### src/rtl/clkdiv_pkg.sv
// Shared types and helpers for the clock-divider configuration controller.
// Holds the default widths, the controller state encoding and the
// ratio-to-divider conversion used for both reset values and commits.
package clkdiv_pkg;

   localparam int CNT_W_DEF   = 9;
   localparam int RATIO_W_DEF = 10;

   typedef enum logic [0:0] {
      IDLE = 1'b0,
      PEND = 1'b1
   } state_t;

   // rat_is_odd sits in the LSB so a size cast to CNT_W+1 bits yields
   // {load_value[CNT_W-1:0], rat_is_odd} directly.
   typedef struct packed {
      logic [31:0] load_value;
      logic        rat_is_odd;
   } cfg_t;

   // A ratio is legal from 2 up to 2**(cnt_w+1) inclusive.
   function automatic logic ratio_ok(input logic [31:0] n, input int cnt_w);
      return (n >= 32'd2) && (n <= (32'd2 << cnt_w));
   endfunction

   // Divider counts floor(N/2) cycles per half period; odd ratios add one
   // cycle to the high phase.
   function automatic cfg_t ratio_to_cfg(input logic [31:0] n);
      cfg_t c;
      c.load_value = (n >> 1) - 32'd1;
      c.rat_is_odd = n[0];
      return c;
   endfunction

endpackage

### src/rtl/clkdiv_wdog.sv
// Edge-activity watchdog for the divider phase output.
// Only present when CLKDIV_CTRL_WDOG_EN is defined; otherwise this file is
// empty so no orphan module exists in the default build.
`ifdef CLKDIV_CTRL_WDOG_EN
module clkdiv_wdog #(
   parameter int WDOG_CYCLES = 1100
) (
   input  logic clkin,
   input  logic rst_n,
   input  logic activity,
   output logic wdog_err
);

   localparam int             W     = $clog2(WDOG_CYCLES + 1);
   localparam logic [W-1:0]   LIMIT = W'(WDOG_CYCLES);

   logic [W-1:0] cnt;

   // Count quiet cycles, restart on any edge, latch the error once the limit is hit.
   always_ff @(posedge clkin or negedge rst_n) begin
      if (!rst_n) begin
         cnt      <= '0;
         wdog_err <= 1'b0;
      end else begin
         if (activity) begin
            cnt <= '0;
         end else if (cnt != LIMIT) begin
            cnt <= cnt + W'(1);
         end
         if (cnt == LIMIT) begin
            wdog_err <= 1'b1;
         end
      end
   end

endmodule
`endif

### src/rtl/clkdiv_cfg_ctrl.sv
// Runtime configuration controller for the programmable clock divider.
// Accepts ratio requests over valid/ready, rejects illegal ratios, and
// commits load_value/rat_is_odd/cur_ratio together on a phase_track rise so
// the divider output never glitches. Reports lock and (optionally) a stuck
// divider. Optional feature macro: CLKDIV_CTRL_WDOG_EN (edge watchdog).
module clkdiv_cfg_ctrl
   import clkdiv_pkg::*;
#(
   parameter int CNT_W         = CNT_W_DEF,
   parameter int RATIO_W       = RATIO_W_DEF,
   parameter int DEFAULT_RATIO = 2,
   parameter int LOCK_PERIODS  = 4,
   parameter int WDOG_CYCLES   = 1100
) (
   input  logic               clkin,
   input  logic               rst_n,
   input  logic               req_valid,
   input  logic [RATIO_W-1:0] req_ratio,
   output logic               req_ready,
   input  logic               phase_track,
   output logic [CNT_W-1:0]   load_value,
   output logic               rat_is_odd,
   output logic [RATIO_W-1:0] cur_ratio,
   output logic               cfg_busy,
   output logic               err_invalid,
   output logic               locked,
   output logic               wdog_err
);

   // Elaboration-time sanity checks on the parameter set.
   if (RATIO_W < CNT_W + 1) begin : g_width_chk
      $error("clkdiv_cfg_ctrl: RATIO_W must be at least CNT_W+1");
   end
   if (LOCK_PERIODS < 1 || WDOG_CYCLES < 2) begin : g_param_chk
      $error("clkdiv_cfg_ctrl: LOCK_PERIODS and WDOG_CYCLES out of range");
   end

   localparam logic [CNT_W:0]   DEF_CFG   = (CNT_W+1)'(ratio_to_cfg(32'(DEFAULT_RATIO)));
   localparam logic [RATIO_W-1:0] DEF_RATIO = RATIO_W'(DEFAULT_RATIO);
   localparam int               LW        = $clog2(LOCK_PERIODS + 1);
   localparam logic [LW-1:0]    LOCK_MAX  = LW'(LOCK_PERIODS);

   state_t             state;
   logic               ph_q;
   logic               rise;
   logic               commit;
   logic [RATIO_W-1:0] pend_ratio;
   logic [CNT_W:0]     pend_cfg;
   logic [LW-1:0]      lock_cnt;

   assign rise     = phase_track & ~ph_q;
   assign commit   = (state == PEND) && rise;
   assign pend_cfg = (CNT_W+1)'(ratio_to_cfg(32'(pend_ratio)));

   // Delayed copy of the divider phase for edge detection.
   // NOTE: every clocked block uses <= so all registers see pre-edge values.
   always_ff @(posedge clkin or negedge rst_n) begin
      if (!rst_n) begin
         ph_q <= 1'b0;
      end else begin
         ph_q <= phase_track;
      end
   end

   // Request handshake, validation and rise-aligned commit of the new config.
   always_ff @(posedge clkin or negedge rst_n) begin
      if (!rst_n) begin
         state       <= IDLE;
         pend_ratio  <= DEF_RATIO;
         cur_ratio   <= DEF_RATIO;
         load_value  <= DEF_CFG[CNT_W:1];
         rat_is_odd  <= DEF_CFG[0];
         req_ready   <= 1'b1;
         cfg_busy    <= 1'b0;
         err_invalid <= 1'b0;
      end else begin
         // NOTE: default first so err_invalid is a single-cycle pulse on every path.
         err_invalid <= 1'b0;
         case (state)
            IDLE: begin
               if (req_valid && req_ready) begin
                  if (ratio_ok(32'(req_ratio), CNT_W)) begin
                     pend_ratio <= req_ratio;
                     state      <= PEND;
                     req_ready  <= 1'b0;
                     cfg_busy   <= 1'b1;
                  end else begin
                     err_invalid <= 1'b1;
                  end
               end
            end
            PEND: begin
               // A rise in the acceptance cycle was seen while still IDLE,
               // so the first rise acted on here is always a fresh one.
               if (rise) begin
                  load_value <= pend_cfg[CNT_W:1];
                  rat_is_odd <= pend_cfg[0];
                  cur_ratio  <= pend_ratio;
                  state      <= IDLE;
                  req_ready  <= 1'b1;
                  cfg_busy   <= 1'b0;
               end
            end
            default: begin
               state     <= IDLE;
               req_ready <= 1'b1;
               cfg_busy  <= 1'b0;
            end
         endcase
      end
   end

   // Count clean output periods since the last commit; saturate at LOCK_PERIODS.
   always_ff @(posedge clkin or negedge rst_n) begin
      if (!rst_n) begin
         lock_cnt <= '0;
         locked   <= 1'b0;
      end else if (commit) begin
         lock_cnt <= '0;
         locked   <= 1'b0;
      end else if (rise && (lock_cnt != LOCK_MAX)) begin
         lock_cnt <= lock_cnt + LW'(1);
         locked   <= (lock_cnt == LOCK_MAX - LW'(1));
      end
   end

`ifdef CLKDIV_CTRL_WDOG_EN
   logic ph_edge;
   assign ph_edge = phase_track ^ ph_q;

   clkdiv_wdog #(
      .WDOG_CYCLES(WDOG_CYCLES)
   ) u_wdog (
      .clkin    (clkin),
      .rst_n    (rst_n),
      .activity (ph_edge),
      .wdog_err (wdog_err)
   );
`else
   assign wdog_err = 1'b0;
`endif

endmodule

### config.mk
export PLATFORM = ihp-sg13g2
export DESIGN_NAME = clkdiv_cfg_ctrl
export DESIGN_NICKNAME = d
export VERILOG_FILES = /design/src/rtl/clkdiv_pkg.sv /design/src/rtl/clkdiv_wdog.sv /design/src/rtl/clkdiv_cfg_ctrl.sv
export SDC_FILE = /design/constraint.sdc
export NUM_CORES = 1
export LEC_CHECK = 0
export CAP_MARGIN = 20
export CORE_MARGIN = 20
export CORE_UTILIZATION = 54
export CTS_CLUSTER_DIAMETER = 50
export CTS_CLUSTER_SIZE = 8
export DETAILED_ROUTE_END_ITERATION = 10
export DONT_BUFFER_PORTS = 1
export GPL_TIMING_DRIVEN = 0
export HOLD_SLACK_MARGIN = 0.12
export PLACE_DENSITY = 0.78
export RECOVER_POWER = 100
export SLEW_MARGIN = 30
export SYNTH_ARGS = -nofsm -noshare
export SYNTH_HDL_FRONTEND = slang
export SYNTH_SLANG_ARGS = --single-unit
### constraint.sdc
create_clock -name clkin -period 0.8 [get_ports clkin]
set_input_delay 0.04 -clock clkin [delete_from_list [all_inputs] [get_ports clkin]]
set_output_delay 0.04 -clock clkin [all_outputs]
set_load 0.02 [all_outputs]
==> run metrics, run 1 <==
final weighted congestion in routability-driven placement=0.540; RSZ-0062 raised after global routing=yes; Worst EP arrival=1.02 ns; clock sink total=38; Metal3 usage=9.82%; leakage=0.116 uW; Hold Vio Cnt, Final=44; Critical-path top delay cell=dlygate4sd3_1; GR Util Metal4=0%; number of diodes=0; top-area cell type share of the netlist area=62.4%; vias in the first global route=1201; Max-cap violations=0; Max Buffers Root-to-Sink=2; Placed Area=3020 sq um; average wire per standard cell=27.6 microns; share of layout cells above drive strength 1=28.2%; GRT Total Usage=5.99%; period utilization=115%; setup violators final=28; PD cells=1910 nW/um^2; Seq cells post-synth=38; dpl hpwl=3650 microns; WP buf/inv=2; Final min period=0.918 ns; Max-slew headroom=93.4%; reg-to-reg slack, setup=-0.06 ns; Commonest cells post-synth=38 x dfrbpq_1, 20 x nand2_1, 14 x o21ai_1, 10 x mux2_1; CP Capture Type=flop; Power Total=7040 uW; Remaining DRCs=0; Max VDD drop=0.0157 V; Num CTS Buffers=9; FP Rows=18; data required time at the worst endpoint=0.90 ns; worst reg2reg path endpoint=cur_ratio[5]$_DFFE_PN0P_; Die H=114 microns; initial antenna violation count=0; Clock transition at path regs=0.04 ns; post-route cell area=3680 sq um; CP endpoint=pend_ratio[3]$_DFFE_PN0P_; Die ar.=13100 sq um; CP startpoint kind=primary input; max-fanout violation count=0; max-slew violations=0; CP Launch Point=req_ratio[4]; Mapped Avg Cell Area=20.6 sq um; status=complete, but fails checks; worst min path class=in2reg; area leader, netlist=dfrbpq_1; CP Class=in2reg; placed insts=149; Iteration-0 DRC Markers=40; Max Clk Rate=1090 MHz; CP Depth=6; WL final=5380 microns; register area=1880 sq um; Worst Skew=0.00616 ns; Non-Filler Instances=195; Core ar.=5030 sq um; Post-Syn Area=2980 sq um; worst-skew pair later-pin latency=0.22 ns; Worst Path Max Fanout=3; worst slew pin tran=0.165 ns; Fin Hold WS=-0.0955 ns; DR WL Metal4=84 microns; worst-path cell chain=dlygate4sd3_1 -> nor3_1 -> nand3_1 -> nand2_2 -> buf_2 -> mux2_2; tapcell count=0; Layout area overhead=23.4%; Initial Utilization=59.3%; YS warnings=1; worst flop-to-flop path startpoint=ph_q$_DFF_PN0_; Congestion Overflow GR=0; fill count=200; CTS tree=built; first drt pass iteration count=4; Synth cell types=28; Vias=1186; top cells by area, synth=dfrbpq_1 62%, mux2_1 6.1%, nand2_1 4.9%; sequential share of the synthesized area=62.4%; vias per cell=6.08; R2R cell count=4; Main synth FF type=dfrbpq_1; Metal2 GRT Util=14.7%; Top Ports=39; CP peak stage delay=0.37 ns; die width=114 microns; clk root buf=buf_4; # nets final=204; Multi-input gate area=1070 sq um; most instantiated library cell after synthesis=dfrbpq_1; synthesized instance count=145; failing checks=hold timing, setup timing; routed length on Metal3=2440 microns; first-pass GRT wire length=8200 microns; family with the most delay on the worst path=buffers and inverters; port bufs=0; Detail Route Antenna Nets=0; GRT busiest layer=Metal2; Synth Net Count=159; Metal2 Wirelength=2850 microns; H-tree Lvls=3; Final WS setup=-0.118 ns; largest net degree at the start of global routing=39
[metal layers]
metal | share of wire (%) | vias up
Metal5 | 0 | -
Metal4 | 1.6 | 0
Metal3 | 45 | 24
Metal2 | 53 | 546
Metal1 | - | 616
[sequential cells by signal (all words and copies together), names as in the netlist]
register     flops
cur_ratio       10
pend_ratio      10
load_value       9
lock_cnt         3
cfg_busy         1
err_invalid      1
locked           1
ph_q             1
req_ready        1
state            1
[power by group]
| group | switching [uW] | total, uW | internal [uW] |
|---|---|---|---|
| clock network | 433 | 922 | 490 |
| logic | 703 | 1610 | 910 |
| registers | 718 | 4500 | 3780 |
[worst register-to-register path, delay by kind of cell, from the launching register on]
family | cells | stage delay, ns
AND/OR/NAND/NOR | 1 | 0.19
buffers and inverters | 2 | 0.23
multiplexers | 1 | 0.13
flip-flops | 1 | 0.19
[per-stage QoR]
stage / setup TNS [ns] / setup slack, ns / utilization (%) / hold slack [ns]
6_report: -1.52 / -0.118 / 73.2 / -0.0955
5_1_grt: -2.30 / -0.111 / 73.2 / -0.123
4_1_cts: -0.947 / -0.0595 / 71.0 / -0.105
3_5_place_dp: -5.29 / -0.287 / 60.0 / 0.0731
3_3_place_gp: -2.32 / -0.126 / 59.5 / 0.0731
2_1_floorplan: -0.0344 / -0.0157 / - / 0.0722
[worst min-delay path by stage]
stage	depth (start not counted)	slack (ns)	end	from
CTS	1	-0.10	pend_ratio[1]$_DFFE_PN1P_	req_ratio[1]
finish	1	-0.1	pend_ratio[1]$_DFFE_PN1P_	req_ratio[1]
detailed placement	0	0.07	ph_q$_DFF_PN0_	phase_track
floorplan	0	0.07	ph_q$_DFF_PN0_	phase_track
global route	1	-0.12	pend_ratio[1]$_DFFE_PN1P_	req_ratio[1]
global placement	0	0.07	ph_q$_DFF_PN0_	phase_track
[final cells by class]
cell class / count / area share [%]
tie cells: 1 / 0.197
inverters: 7 / 1.08
clock inverters: 2 / 0.296
multi-input cells: 92 / 28.9
repair buffers: 35 / 12.1
flip-flops and latches: 38 / 51.1
clock buffers: 14 / 4.54
plain buffers: 6 / 1.78
[what timing repair did]
action / in CTS / in global routing
setup buffers: 17 / 8
endpoints found under the setup margin: 31 / 36
resized for setup: 33 / 11
hold endpoints to repair: 54 / 46
pin swaps: 9 / 10
hold buffers: 5 / 1
[logic make-up after synthesis]
kind of cell	share of synthesized area [%]
xor gates and xnor gates	2.92
and+or+nand+nor	13.9
muxes	8.09
other	0.243
DFF	62.4
AOI/OAI and AO/OA	8.76
buffers and inverters	3.65
[placed cells by master (no fill, tap or decap), types with 8 or more instances in the layout]
| master | netlist | routed |
|---|---|---|
| dfrbpq_1 | 38 | 28 |
| buf_1 | 5 | 25 |
| o21ai_1 | 14 | 14 |
| nand2_1 | 20 | 12 |
| mux2_1 | 10 | 10 |
| dfrbpq_2 | 0 | 10 |
| nand2_2 | 1 | 9 |
| buf_2 | 1 | 9 |
| buf_4 | 0 | 9 |
| inv_1 | 6 | 8 |
Note: power is estimated with default switching activity, not from simulation.
==> run 2, diff against run 1 <==
- CORE_MARGIN: 20 -> default
- SYNTH_HIERARCHICAL: default -> 1
==> run 2 against run 1 <==
The run still ends with hold timing, setup timing unresolved. First-iteration DRC count rose to 3.0 times the previous value. Register-to-register slack barely moved. Wire length rose by 21%. Critical endpoint is now load_value[4]$_DFFE_PN0P_.
==> run metrics, run 2 <==
Max Buffers Root-to-Sink=2 (unchanged); setup_tns=-0.796 ns (+0.720 ns); YS warnings=3 (+2); FP Rows=19 (+1); Mapped Avg Cell Area=20.6 sq um (unchanged); Vias=1308 (+10%); worst reg2reg path endpoint=load_value[4]$_DFFE_PN0P_; H-tree Lvls=3 (unchanged); Max Clk Rate=1150 MHz (+5.8%); GRT Total Usage=7.00% (+1.0 points); CP endpoint=load_value[4]$_DFFE_PN0P_; vias per cell=6.64 (+9.2%); Final WS setup=-0.0670 ns (+0.0506 ns); Max-slew headroom=94.1% (+0.71 points); die width=109 microns (-4.4%); fill count=207 (+3.5%); Congestion Overflow GR=0 (unchanged); leakage=0.123 uW (+6.2%); share of layout cells above drive strength 1=28.4% (+0.22 points); Synth Net Count=159 (unchanged); tapcell count=0 (unchanged); largest net degree at the start of global routing=39 (unchanged); final core utilization=74.0% (+0.87 points); most instantiated library cell after synthesis=dfrbpq_1; top cells by area, synth=dfrbpq_1 62%, mux2_1 6.1%, nand2_1 4.9%; Worst Skew=0.0141 ns (+0.00799 ns); Post-CTS Hold Fix Bufs=13 (+8); Max VDD drop=0.0198 V (+26%); CTS tree=built; Layout area overhead=31.8%; final weighted congestion in routability-driven placement=0.496 (-8.1%); most frequent cells in the layout=30 x dfrbpq_1, 16 x buf_1, 14 x o21ai_1; routed length on Metal3=2560 microns (+4.7%); synthesized instance count=145 (unchanged); Clock transition at path regs=0.05 ns (about the same); Synth cell types=28 (unchanged); Metal2 Wirelength=3690 microns (+29%); status=complete, but fails checks; dpl hpwl=3710 microns (+1.6%); Final min period=0.867 ns (-0.0506 ns); max-fanout violation count=0 (unchanged); Fin Hold WS=-0.0901 ns (+0.00533 ns); PD cells=1860 nW/um^2 (-2.8%); first-pass GRT wire length=9040 microns (+10%); vias in the first global route=1249 (+4.0%); Worst Path Max Fanout=4 (+1); port bufs=0 (unchanged); post-route cell area=3930 sq um (+6.8%); R2R cell count=5 (+1); Hold Vio Cnt, Final=38 (-14%); Num CTS Buffers=9 (unchanged); Max-cap violations=0 (unchanged); number of diodes=0 (unchanged); Detail Route Antenna Nets=0 (unchanged); worst slew pin tran=0.148 ns (-0.0177 ns); area leader, netlist=dfrbpq_1; setup violators final=24 (-14%); RSZ-0062 raised after global routing=yes; Iteration-0 DRC Markers=120 (+200%); reg-to-reg slack, setup=-0.07 ns (about the same); Commonest cells post-synth=38 x dfrbpq_1, 20 x nand2_1, 14 x o21ai_1, 10 x mux2_1; # nets final=206 (+0.98%); worst flop-to-flop path startpoint=pend_ratio[4]$_DFFE_PN0P_; clock sink total=38 (unchanged); Largest regs=cur_ratio x10, pend_ratio x10, load_value x9; first drt pass iteration count=5 (+1); initial antenna violation count=0 (unchanged); CP startpoint kind=flop; Remaining DRCs=0 (unchanged); Initial Utilization=56.2% (-3.1 points); Main synth FF type=dfrbpq_1; commonest non-fill, non-tap cell in the layout=dfrbpq_1; clk root buf=buf_4; Die ar.=12000 sq um (-8.6%); failing checks=hold timing, setup timing; worst min path class=in2async; Top Ports=39 (unchanged); max-slew violations=0 (unchanged); Seq cells post-synth=38 (unchanged); sequential share of the synthesized area=62.4% (unchanged); Placed Area=3020 sq um (unchanged); average wire per standard cell=33.1 microns (+20%); CP Class=reg2reg; Post-Syn Area=2980 sq um (unchanged); CP Capture Type=flop; Power Total=7310 uW (+3.8%); Worst EP arrival=0.95 ns (-0.07 ns); DR WL Metal4=262 microns (+210%); CP Launch Point=pend_ratio[4]$_DFFE_PN0P_; Core ar.=5310 sq um (+5.6%); worst-skew pair later-pin latency=0.23 ns (about the same); data required time at the worst endpoint=0.89 ns (about the same); top-area cell type share of the netlist area=62.4% (unchanged); WL final=6510 microns (+21%); Die H=109 microns (-4.4%); period utilization=108% (-6.3 points)
run 2: cell counts after synthesis:
No cell type changed its count.
run 2: layout make-up:
type                            instances  area [sq um]  share of cell area, %
Buffer                                  6          99.8                   2.54
Timing Repair Buffer                   37           670                   17.0
Clock inverter                          2          10.9                  0.277
Clock buffer                           14           167                   4.25
Sequential cell                        38          1880                   47.7
Tie cell                                1          7.26                  0.185
Inverter                                7          39.9                   1.02
Multi-Input combinational cell         92          1060                   27.0
run 2: cells by family after synthesis:
kind of cell              synth area share, %
DFF                                      62.4
other                                   0.243
buffers and inverters                    3.65
and+or+nand+nor                          13.9
muxes                                    8.09
xor gates and xnor gates                 2.92
AOI/OAI and AO/OA                        8.76
run 2: report_power, final:
part / switching, uW / total [uW] / internal, uW
logic: 756 / 1780 / 1020
clock network: 478 / 968 / 490
registers: 791 / 4560 / 3770
run 2: how the worst min path moves through the flow:
stage,start,to,slack (ns)
floorplan,phase_track,ph_q$_DFF_PN0_,0.07
finish,rst_n,req_ready$_DFFE_PN1P_,-0.09
CTS,rst_n,locked$_DFFE_PN0P_,-0.08
detailed placement,phase_track,ph_q$_DFF_PN0_,0.07
global placement,phase_track,ph_q$_DFF_PN0_,0.07
global route,rst_n,cfg_busy$_DFFE_PN0P_,-0.10
run 2: metal layers:
layer,global-route usage [%],vias to the layer above,part of all wire [%]
Metal5,0,-,0
Metal4,0,0,4.0
Metal3,9.71,52,39
Metal2,19.7,631,57
Metal1,-,625,-
run 2: critical path: stages, from the launching register on:
cell	delay [ns]
dfrbpq_2	0.22
nor2_2	0.09
buf_1	0.12
nand2_2	0.09
xor2_1	0.11
o21ai_1	0.09
run 2: timing repair:
item	in CTS	in global routing
endpoints found under the setup margin	32	31
setup buffers	15	5
hold endpoints to repair	55	38
gates resized for setup	28	25
pin swaps	8	8
run 2: metrics by stage:
step / cells / setup slack [ns]
after global routing: 197 / -0.118
after global placement: 145 / -0.130
after CTS: 192 / -0.0182
after detailed placement: 149 / -0.325
final: 197 / -0.0670
after floorplan: 145 / -0.0157
==> run 3, diff against run 2 <==
- CORE_UTILIZATION: 54 -> 55
- PLACE_DENSITY: 0.78 -> 0.76
- clock period: 0.8 -> 0.9 ns (I/O delays scaled with it)
==> run 3 against run 2 <==
The flow finishes with violations (fanout limit, setup timing). Largest power group unchanged. Critical path depth unchanged. Clock-buffer cell count decreased by 5. Final cell count decreased by 3.6%. Register-to-register slack improved by 0.05 ns. Wire length decreased by 18%. Critical path type unchanged. Sequential share of layout area increased by 4.4 points. Worst hold slack improved by 0.29 ns. Via count decreased by 8.1%.
==> run metrics, run 3 (synthesis results as in run 2) <==
status=complete, but fails checks; failing checks=fanout limit, setup timing; Critical-path top delay cell=dfrbpq_2; die width=109 microns (-0.62%); Max Buffers Root-to-Sink=2 (unchanged); data required time at the worst endpoint=0.99 ns (+0.10 ns); worst-skew pair later-pin latency=0.22 ns (about the same); period utilization=102% (-6.2 points); dpl hpwl=3610 microns (-2.6%); Die H=109 microns (-0.62%); vias in the first global route=1209 (-3.2%); H-tree Lvls=3 (unchanged); worst min path class=in2reg; CP peak stage delay=0.20 ns (-0.02 ns); max-slew violations=0 (unchanged); setup violators final=1 (-96%); final weighted congestion in routability-driven placement=0.524 (+5.6%); average wire per standard cell=28.2 microns (-15%); first drt pass iteration count=4 (-1); most frequent cells in the layout=33 x dfrbpq_1, 20 x nand2_1, 19 x buf_1; Hold Vio Cnt, Final=0 (-100%); RSZ-0062 raised after global routing=yes; Vias=1202 (-8.1%); Remaining DRCs=0 (unchanged); commonest non-fill, non-tap cell in the layout=dfrbpq_1; Worst Skew=0.00742 ns (-0.00672 ns); Clock transition at path regs=0.04 ns (about the same); # nets final=204 (-0.97%); family with the most delay on the worst path=simple AND/OR/NAND/NOR gates; tapcell count=0 (unchanged); Detail Route Antenna Nets=0 (unchanged); share of layout cells above drive strength 1=17.4% (-11 points); DP Worst Slack=-0.261 ns (+0.0645 ns); Max Clk Rate=1090 MHz (-5.7%); worst-path cell chain=nor2b_2 -> buf_1 -> nand3_1 -> xor2_1 -> o21ai_1; PD cells=1680 nW/um^2 (-9.7%); WP buf/inv=1 (unchanged); Final WS setup=-0.0194 ns (+0.0476 ns); Die ar.=11800 sq um (-1.2%); worst slew pin tran=0.262 ns (+0.115 ns); max-fanout violation count=1 (+1); CP Launch Point=pend_ratio[1]$_DFFE_PN1P_; largest net degree at the start of global routing=39 (unchanged); GRT Total Usage=6.38% (-0.62 points); Initial Utilization=56.9% (+0.74 points); worst flop-to-flop path startpoint=pend_ratio[1]$_DFFE_PN1P_; Max-cap violations=0 (unchanged); clock sink total=38 (unchanged); initial antenna violation count=0 (unchanged); FP Rows=19 (unchanged); Core ar.=5240 sq um (-1.3%); vias per cell=6.33 (-4.7%); CP Class=reg2reg; first-pass GRT wire length=8300 microns (-8.2%); leakage=0.130 uW (+5.8%); final core utilization=68.5% (-5.5 points); Iteration-0 DRC Markers=67 (-44%); Final min period=0.919 ns (+0.0524 ns); CP startpoint kind=flop; Max VDD drop=0.00753 V (-62%); port bufs=0 (unchanged); CP Capture Type=flop; Congestion Overflow GR=0 (unchanged); Largest regs=cur_ratio x10, pend_ratio x10, load_value x9; clk root buf=buf_4; Worst Path Max Fanout=5 (+1); CTS tree=built; number of diodes=0 (unchanged); Max-slew headroom=89.5% (-4.6 points); Hold Startpoint=req_ratio[2]; Layout area overhead=20.3%; WL final=5360 microns (-18%); Num CTS Buffers=9 (unchanged); Worst EP arrival=1.01 ns (+0.06 ns); Top Ports=39 (unchanged)
[run 3: cell types whose count changed in the layout (fill, tap and decap cells not counted), sizes merged]
| cell | change |
|---|---|
| buf | -8 |
| dlygate4sd3 | +1 |
[run 3: worst min-delay path, delay by kind of cell]
kind | cells | cell delay (ns)
AO/OA/AOI/OAI | 1 | 0.11
buffers and inverters | 1 | 0.09
AND/OR/NAND/NOR | 3 | 0.15
[run 3: path summary, 6_finish.rpt]
path | endpoint | slack, ns | depth (start not counted)
max | load_value[6]$_DFFE_PN0P_ | -0.02 | 5
min | pend_ratio[6]$_DFFE_PN0P_ | 0.20 | 5
max reg2reg | load_value[6]$_DFFE_PN0P_ | -0.02 | 5
min reg2reg | cur_ratio[1]$_DFFE_PN1P_ | 0.29 | 2
max in group asynchronous | load_value[3]$_DFFE_PN0P_ | 0.26 | 2
min in group asynchronous | lock_cnt[0]$_DFFE_PN0P_ | 0.61 | 2
[run 3: repair_timing]
| action | CTS | global route |
|---|---|---|
| pin swaps | 4 | 7 |
| cloned | 0 | 0 |
| resized for setup | 10 | 9 |
| hold buffers | 13 | 2 |
| endpoints found under the hold margin | 55 | 38 |
| setup buffers | 6 | 10 |
| setup endpoints to repair | 30 | 22 |
[run 3: layout make-up]
cell class	count	area (sq um)
buffer	6	61.7
clock buffer	9	131
clock inverter	2	10.9
fill	232	1650
inverter	7	39.9
multi-input combinational	92	1030
sequential	38	1870
tie	1	7.26
timing repair buffer	35	443
[run 3: power breakdown]
group          switching (uW)  internal (uW)  total [uW]
combinational             597            704        1300
clock                     362            372         734
sequential                645           3340        3990
total                    1600           4420        6020
[run 3: stage by stage]
| step | cell area (sq um) | hold slack (ns) | power, uW | TNS (ns) | cells |
|---|---|---|---|---|---|
| 5_1_grt | 3590 | 0.203 | 6310 | -0.144 | 190 |
| 6_report | 3590 | 0.205 | 6020 | -0.0194 | 190 |
| 4_1_cts | 3440 | -0.0701 | 5890 | 0 | 178 |
| 2_1_floorplan | 2980 | 0.0772 | 4700 | 0 | 145 |
| 3_3_place_gp | 2980 | 0.0781 | 4940 | -0.951 | 145 |
| 3_5_place_dp | 3010 | 0.0783 | 5030 | -4.24 | 149 |
[run 3: routing by layer]
metal   share of wire, %  wire length, microns  vias to the layer above  track usage (%)
Metal5                 0                     0                        -                0
Metal4               1.1                    58                        0                0
Metal3                41                  2180                       13             8.71
Metal2                58                  3130                      581             18.1
Metal1                 -                     -                      608                -
